<file path="config.mk">
export PLATFORM = asap7
export DESIGN_NAME = tile_scheduler
export DESIGN_NICKNAME = d
export VERILOG_FILES = /design/src/rtl/npu_pkg.sv /design/src/rtl/watchdog_counter.sv /design/src/rtl/tile_scheduler.sv
export SDC_FILE = /design/constraint.sdc
export NUM_CORES = 1
export LEC_CHECK = 0
export ABC_CLOCK_PERIOD_IN_PS = 400
export BUFFER_PORTS_ARGS = -buffer_cell BUFx2_ASAP7_75t_R
export CAP_MARGIN = 20
export CORE_MARGIN = 1.2
export CORE_UTILIZATION = 58
export CORNER = TC
export CTS_CLUSTER_SIZE = 30
export DETAILED_ROUTE_END_ITERATION = 6
export PLACE_DENSITY = 0.85
export SETUP_SLACK_MARGIN = 50.0
export SYNTH_ARGS = -nofsm -noshare
export SYNTH_HDL_FRONTEND = slang
export SYNTH_HIERARCHICAL = 1
export SYNTH_MINIMUM_KEEP_SIZE = 0
export SYNTH_SLANG_ARGS = --single-unit
export TNS_END_PERCENT = 1
</file>
<file path="constraint.sdc">
# times in ps, capacitances in fF
create_clock -name clk -period 400 [get_ports clk]
set_clock_uncertainty 5 [all_clocks]
set_input_delay 20 -clock clk [delete_from_list [all_inputs] [get_ports clk]]
set_output_delay 20 -clock clk [all_outputs]
set_load 2 [all_outputs]
</file>
<file path="src/rtl/npu_pkg.sv">
// npu_pkg: shared tile-scheduler op codes, status codes and FSM state encoding.
package npu_pkg;
   localparam logic [2:0] OP_MUL  = 3'd0;
   localparam logic [2:0] OP_ADD  = 3'd1;
   localparam logic [2:0] OP_SUB  = 3'd2;
   localparam logic [2:0] OP_CONV = 3'd3;
   localparam logic [2:0] OP_DOT  = 3'd4;
   typedef enum logic [1:0] {ST_OK, ST_TIMEOUT, ST_BAD_OP, ST_ABORTED} sched_status_t;
   typedef enum logic [1:0] {S_IDLE, S_ISSUE, S_WAIT, S_FINISH} sched_state_t;
endpackage

</file>
<file path="src/rtl/watchdog_counter.sv">
// watchdog_counter: per-tile wait-cycle counter with an expiry flag.
//   clk, rst_n : clock, asynchronous active-low reset
//   clear      : zero the count (held while issuing a tile)
//   enable     : count this cycle (a wait cycle with no done event)
//   expired    : this enabled cycle is the LIMIT-th, so the tile has timed out
module watchdog_counter #(
   parameter int LIMIT = 4096
) (
   input  logic clk,
   input  logic rst_n,
   input  logic clear,
   input  logic enable,
   output logic expired
);
   localparam int W = $clog2(LIMIT + 1);
   localparam logic [W-1:0] LIMIT_M1 = W'(LIMIT - 1);
   logic [W-1:0] cnt;
   always_ff @(posedge clk or negedge rst_n)
      if (!rst_n) cnt <= '0;
      else if (clear) cnt <= '0;
      else if (enable) cnt <= cnt + W'(1);
   // Expiry is flagged on the cycle the count reaches LIMIT, so a tile gets exactly LIMIT wait cycles.
   assign expired = enable && cnt == LIMIT_M1;
endmodule

</file>
<file path="src/rtl/tile_scheduler.sv">
// tile_scheduler: walks a tile grid row-major, handshaking each tile with the tile processor.
//   cmd_valid/cmd_ready, cmd_op, cmd_rows_m1, cmd_cols_m1 : host command accept
//   cmd_abort  : stop after the current tile
//   tp_start, tp_tile_i, tp_tile_j, tp_op_code, tp_done : tile processor handshake
//   busy, done_irq, status, tiles_done : progress and completion report
module tile_scheduler
   import npu_pkg::*;
#(
   parameter int TIMEOUT_CYCLES = 4096
) (
   input  logic       clk,
   input  logic       rst_n,
   input  logic       cmd_valid,
   output logic       cmd_ready,
   input  logic [2:0] cmd_op,
   input  logic [2:0] cmd_rows_m1,
   input  logic [2:0] cmd_cols_m1,
   input  logic       cmd_abort,
   output logic       tp_start,
   output logic [2:0] tp_tile_i,
   output logic [2:0] tp_tile_j,
   output logic [2:0] tp_op_code,
   input  logic       tp_done,
   output logic       busy,
   output logic       done_irq,
   output logic [1:0] status,
   output logic [6:0] tiles_done
);
   sched_state_t  state, state_n;
   sched_status_t status_q;
   logic [2:0] rows_q, cols_q;
   logic abort_q, tp_done_q, done_ev, last, accept, bad, expired;
   assign cmd_ready = state == S_IDLE;
   assign busy      = state != S_IDLE;
   assign tp_start  = state == S_ISSUE;
   assign done_irq  = state == S_FINISH;
   assign status    = status_q;
   assign accept    = cmd_valid && state == S_IDLE;
   assign bad       = cmd_op > OP_DOT;
   // Only a rising edge of the done level counts, so a level left high across a new start is ignored.
   assign done_ev   = state == S_WAIT && tp_done && !tp_done_q;
   assign last      = tp_tile_i == rows_q && tp_tile_j == cols_q;
   watchdog_counter #(.LIMIT(TIMEOUT_CYCLES)) u_wd (
      .clk(clk),
      .rst_n(rst_n),
      .clear(state == S_ISSUE),
      .enable(state == S_WAIT && !done_ev),
      .expired(expired)
   );
   always_comb begin
      state_n = state;
      case (state)
         S_IDLE:   state_n = accept ? (bad ? S_FINISH : S_ISSUE) : S_IDLE;
         S_ISSUE:  state_n = S_WAIT;
         S_WAIT:   state_n = done_ev ? ((last || abort_q) ? S_FINISH : S_ISSUE) : (expired ? S_FINISH : S_WAIT);
         S_FINISH: state_n = S_IDLE;
         default:  state_n = S_IDLE;
      endcase
   end
   always_ff @(posedge clk or negedge rst_n)
      if (!rst_n) begin
         state      <= S_IDLE;
         status_q   <= ST_OK;
         rows_q     <= '0;
         cols_q     <= '0;
         abort_q    <= 1'b0;
         tp_done_q  <= 1'b0;
         tp_tile_i  <= '0;
         tp_tile_j  <= '0;
         tp_op_code <= '0;
         tiles_done <= '0;
      end else begin
         state     <= state_n;
         tp_done_q <= tp_done;
         if (accept) begin
            tp_op_code <= cmd_op;
            rows_q     <= cmd_rows_m1;
            cols_q     <= cmd_cols_m1;
            tp_tile_i  <= '0;
            tp_tile_j  <= '0;
            tiles_done <= '0;
            abort_q    <= 1'b0;
            status_q   <= bad ? ST_BAD_OP : ST_OK;
         end else begin
            if ((state == S_ISSUE || state == S_WAIT) && cmd_abort) abort_q <= 1'b1;
            if (done_ev) begin
               tiles_done <= tiles_done + 7'd1;
               if (last) status_q <= ST_OK;
               else if (abort_q) status_q <= ST_ABORTED;
               else begin
                  tp_tile_j <= tp_tile_j == cols_q ? 3'd0 : tp_tile_j + 3'd1;
                  tp_tile_i <= tp_tile_j == cols_q ? tp_tile_i + 3'd1 : tp_tile_i;
               end
            end else if (expired) status_q <= ST_TIMEOUT;
         end
      end
endmodule

</file>
======== Yosys cells after proc, flatten, opt, wreduce, memory -nomap -nowiden ========
Index checks and enable logic that the tools add are counted.
storage, ports and cells
  bits of input ports ..................... 14
  logic and storage cells ................. 74
  bits in registers ....................... 41
operators by class
  equality and inequality tests ........... 9
  $add $sub $neg .......................... 4
  muxes and demuxes ....................... 28
  $lt $le $gt $ge ......................... 1
  reductions and logical operators ........ 21
operator list
  operator                                                                 count
  3-bit two-way mux                                                        10
  13-bit two-way mux                                                       2
  2-bit two-way mux                                                        10
  7-bit two-way mux                                                        2
  13-bit by 1-bit adder with 13-bit output, second input constant          1
  13-bit by 12-bit equality test with 1-bit output, second input constant  1
  2-bit nonzero test                                                       5
  2-bit one-hot mux with 4 select lines                                    1
  7-bit by 1-bit adder with 7-bit output, second input constant            1
  1-bit logical AND                                                        7
  3-bit by 1-bit adder with 3-bit output, second input constant            2
  3-bit equality test                                                      2
  2-bit equality test, second input constant                               2
  2-bit by 1-bit inequality test with 1-bit output, second input constant  2
  4-bit by 2-bit inequality test with 1-bit output, second input constant  1
  4-bit AND reduction                                                      1
  3-bit > comparator, second input constant                                1
  1-bit two-way mux                                                        3
  3-bit AND reduction                                                      1
  3-bit nonzero test                                                       1
  2-bit by 1-bit equality test with 1-bit output, second input constant    1
  1-bit zero test                                                          2
  2-bit zero test                                                          1
  1-bit logical OR                                                         2
  2-bit AND reduction                                                      1

======== Longest topological paths before layout ========
  word-level depth ........................ 9
  gate-level depth with buffers ........... 7
  depth with buffers taken out ............ 6

======== Modules after synthesis ========
Netlist, hierarchy kept.
modules (own cells, without submodules)
  module            times used  area each (um^2)  cells each
  tile_scheduler    1           23.488            161
  watchdog_counter  1           9.929             61

======== Worst setup path before layout ========
OpenSTA, ideal clock, no wires.
  path kind ............................... reg-to-reg
  start point ............................. reg state[1]
  end point ............................... reg u_wd.cnt[7]
  slack ................................... 105.3 ps
  stages on the path, launching flop included .. 8
  arrival ................................. 270.9 ps
  data required time ...................... 376.2 ps
  library setup time ...................... 18.8 ps
  clock period less this slack ............ 294.7 ps
  cells stage by stage .................... DFFASRHQNx1 > BUFx6f > INVx1 > AND3x1 > NOR2x1 > OR5x1 > XOR2x2 > AND2x2
on the way
  cells in the longest elaborated chain, start to end .. 6
  elaborated cells on any way between the ends .. 8
ends and longest elaborated chain
  what                             line                                        text
  from (decl)                      tile_scheduler.sv:29                        sched_state_t state, state_n;
  from (signal assigned)           tile_scheduler.sv:73                        state <= state_n;
  2-bit equality test              tile_scheduler.sv:41, tile_scheduler.sv:47
  1-bit logical AND (2 in series)  tile_scheduler.sv:41                        assign done_ev = state == S_WAIT && tp_done && !tp_done_q;
  1-bit zero test                  tile_scheduler.sv:47                        .enable(state == S_WAIT && !done_ev),
  1-bit logical AND                tile_scheduler.sv:47
  2-bit nonzero test (no line)     n/a
  to (signal assigned)             watchdog_counter.sv:21                      else if (enable) cnt <= cnt + W'(1);
  to (decl)                        watchdog_counter.sv:17                      logic [W-1:0] cnt;
Parallel ways exist; a longest one is shown, timed or not.
A chain may end at the register's enable or synchronous reset.

======== Final worst setup path ========
Ends and elaborated chain as after synthesis.

==> run_results.csv <==
group,metric,value,unit
critical_path,crit_type,"flip-flop to flip-flop",
placed_design,dp.cells,345,
floorplan,fp.dieArea,99.8,µm²
drt,vias,2405,
floorplan,initial_utilization,0.611,
finish,fin_cells,375,
sta,clock.fmax,3130,MHz
logic_synthesis,yosys-top-cells-count,"DFFASRHQNx1 (41), INVx1 (25), NOR2x1 (18), AND2x2 (16), AO21x1 (13)",
clocking,htree_levels,2,
placed_design,dpl.hpwl,427,µm
floorplan,io-pin-count,36,
critical_path,endpoint_kind,"flip-flop",
clocking,cts_tree,"done",
critical_path,cp_max_fo,9,
finish,fillers,288,
placed_design,port_buffers,35,
logic_synthesis,syn-cell-area,33.4,µm²
floorplan,die_w,9.99,µm
sta,rsz0062_at_grt,"no",
power,leakage,28.3,nW
drt,dr.pass1.iters,3,
sta,setup_violations,0,
power,p_per_area,12100,nW/µm²
finish,antenna_cells,0,
floorplan,core-area,54.7,µm²
drt,drcViolationCount,0,
logic_synthesis,ys.flop_type,"DFFASRHQNx1",
clocking,clk_path_buf_depth,2,
finish,drive_above_1_share,0.402,
sta,tightest_slew,180,ps
logic_synthesis,yosysMostFrequentCell,"DFFASRHQNx1",
sta,timing.final.ws_setup,80.5,ps
drt,drtIter0Drc,63,
placed_design,place_congestion,0.576,
drt,vias_per_cell,6.41,
sta,final.setup.tns,0,ps
finish,final_core_util,0.749,
critical_path,startpoint_type,"flip-flop",
global_routing,grt_max_degree,42,
placed_design,preCtsSetupSlack,85.6,ps
sta,slew-limit-headroom,0.438,
global_routing,grt_overflow,0,
clocking,ctsResizeCount,0,
logic_synthesis,ys_ff_latch,41,
clocking,cts_setup_buffers,0,
finish,area_growth,22.6,%
logic_synthesis,ys.warnings.count,33,
clocking,cts_buffers,5,
sta,period_needed,319,ps
floorplan,rows,27,
clocking,clockRootBuffer,"BUFx2",
logic_synthesis,syn_inst,222,
clocking,clock_latency,56,ps
critical_path,cp_cell_sequence,"BUFx3 > INVx1 > AND3x1 > NOR2x1 > OR5x1 > XOR2x2 > AND2x2",
logic_synthesis,ys_top_cells_by_area,"DFFASRHQNx1 (47%), XOR2x2 (5.8%), NOR2x1 (4.7%)",
sta,timing.hold.ws,-1.42,ps
run_status,outcome,"finished, violations left",
critical_path,slowest_delay,62,ps
flow_run,drv_cap,0,
drt,wl_per_cell,1.59,µm
hold_path,hold_class,"input pin to async pin",
sta,hold_viol,3,
global_routing,grt_pass1_wl,980,µm
logic_synthesis,synth.top_cell.area_share,0.465,
clocking,clkSlewWorstSetupHoldPaths,40,ps
finish,register_area,15.5,µm²
logic_synthesis,syn_area_per_cell,0.151,µm²
run_status,violations,"negative hold slack",
critical_path,cp_slowest_cell,"DFFASRHQNx1",
critical_path,crit_arrival,353,ps
power,vdd_ir_drop_max,0.00258,V
sta,maxSlewViolCount,0,
logic_synthesis,synth_cell_types,39,
global_routing,grt_pass1_vias,2208,
finish,final_nets,334,
drt,routed_wl,598,µm
logic_synthesis,yosysTopAreaCell,"DFFASRHQNx1",
floorplan,chipHeight,9.99,µm
finish,multi_input_area,15.8,µm²
logic_synthesis,yosysSeqAreaShare,0.465,
sta,timing.final.crit_share,0.799,
logic_synthesis,async_flop_share,1.00,
global_routing,track_usage,0.0755,
critical_path,crit_required,434,ps
drt,ant_nets,0,
clocking,cts.sinks,41,
[kinds of logic after synthesis]
| logic type | share of synthesized area |
|---|---|
| simple gates | 0.273 |
| flops | 0.465 |
| compound gates | 0.128 |
| buf+inv | 0.0598 |
| xor+xnor | 0.0720 |
| other cells | 0.00262 |
[timing repair]
item	4_1_cts	5_1_grt
hold buffers	22	0
endpoints found under the setup margin	0	0
hold endpoints to repair	54	0
[power breakdown]
part | internal [mW] | switching, mW
Clock | 0.0246 | 0.0398
Sequential | 0.143 | 0.0359
Combinational | 0.123 | 0.129
Total | 0.291 | 0.205
[path summary, 6_finish.rpt]
| path | slack, ps | end | from | depth (start not counted) |
|---|---|---|---|---|
| worst min register to register | 55 | tiles_done[5] | tiles_done[5] | 1 |
| min in group clk | 7 | rows_q[2] | cmd_rows_m1[2] | 4 |
| worst max-delay path | 81 | u_wd/cnt[7] | state[1] | 7 |
| worst min-delay path | -1 | u_wd/cnt[5] | rst_n | 2 |
| max in group asynchronous | 347 | tiles_done[5] | rst_n | 2 |
| worst max register to register | 81 | u_wd/cnt[7] | state[1] | 7 |
[state kept, by name, indices dropped and copies added, names as in the netlist]
signal,count
rows_q,3
tp_tile_i,3
abort_q,1
cols_q,3
tiles_done,7
tp_done_q,1
state,2
tp_op_code,3
status,2
u_wd/cnt,13
tp_tile_j,3
[critical path, delay by kind of cell (launching register included)]
kind | cells | cell delay, ps
xor gates and xnor gates | 1 | 35
buffers and inverters | 2 | 53
and+or+nand+nor | 4 | 147
DFF | 1 | 62
[placed cells by master (no fill, tap or decap), types with 4 or more instances in the layout]
master | Yosys | layout
BUFx2 | 3 | 63
DFFASRHQNx1 | 41 | 41
TIEHIx1 | 2 | 41
INVx1 | 25 | 25
NOR2x1 | 18 | 18
AND2x2 | 16 | 16
AO21x1 | 13 | 13
XOR2x2 | 12 | 12
AND3x1 | 11 | 11
OR4x1 | 10 | 10
OR3x1 | 9 | 9
NAND2x1 | 5 | 5
OR2x2 | 5 | 5
AND5x1 | 4 | 4
[metal layers]
layer | routed length (µm) | global-route usage
M7 | 0 | 0
M4 | 66 | 0.0286
M3 | 291 | 0.149
M2 | 227 | 0.173
M5 | 13 | 0.0182
M6 | 0 | 0
[cell type report]
class,instances,area share
flip-flops and latches,41,0.379
well taps,54,0.0384
repair buffers,59,0.106
inverters,27,0.0306
multi-input cells,145,0.385
clock buffers,7,0.0149
tie cells,41,0.0438
clock inverters,1,0.00178
[through the flow]
stage	instance area (µm²)	hold slack, ps	total power, mW
2_1_floorplan	35.1	-6.16	0.389
3_3_place_gp	38.7	23.0	0.426
3_5_place_dp	38.7	23.2	0.429
4_1_cts	41.0	5.31	0.496
5_1_grt	41.0	5.28	0.514
6_report	41.0	-1.42	0.496
Power figures use the tool's default switching activity.
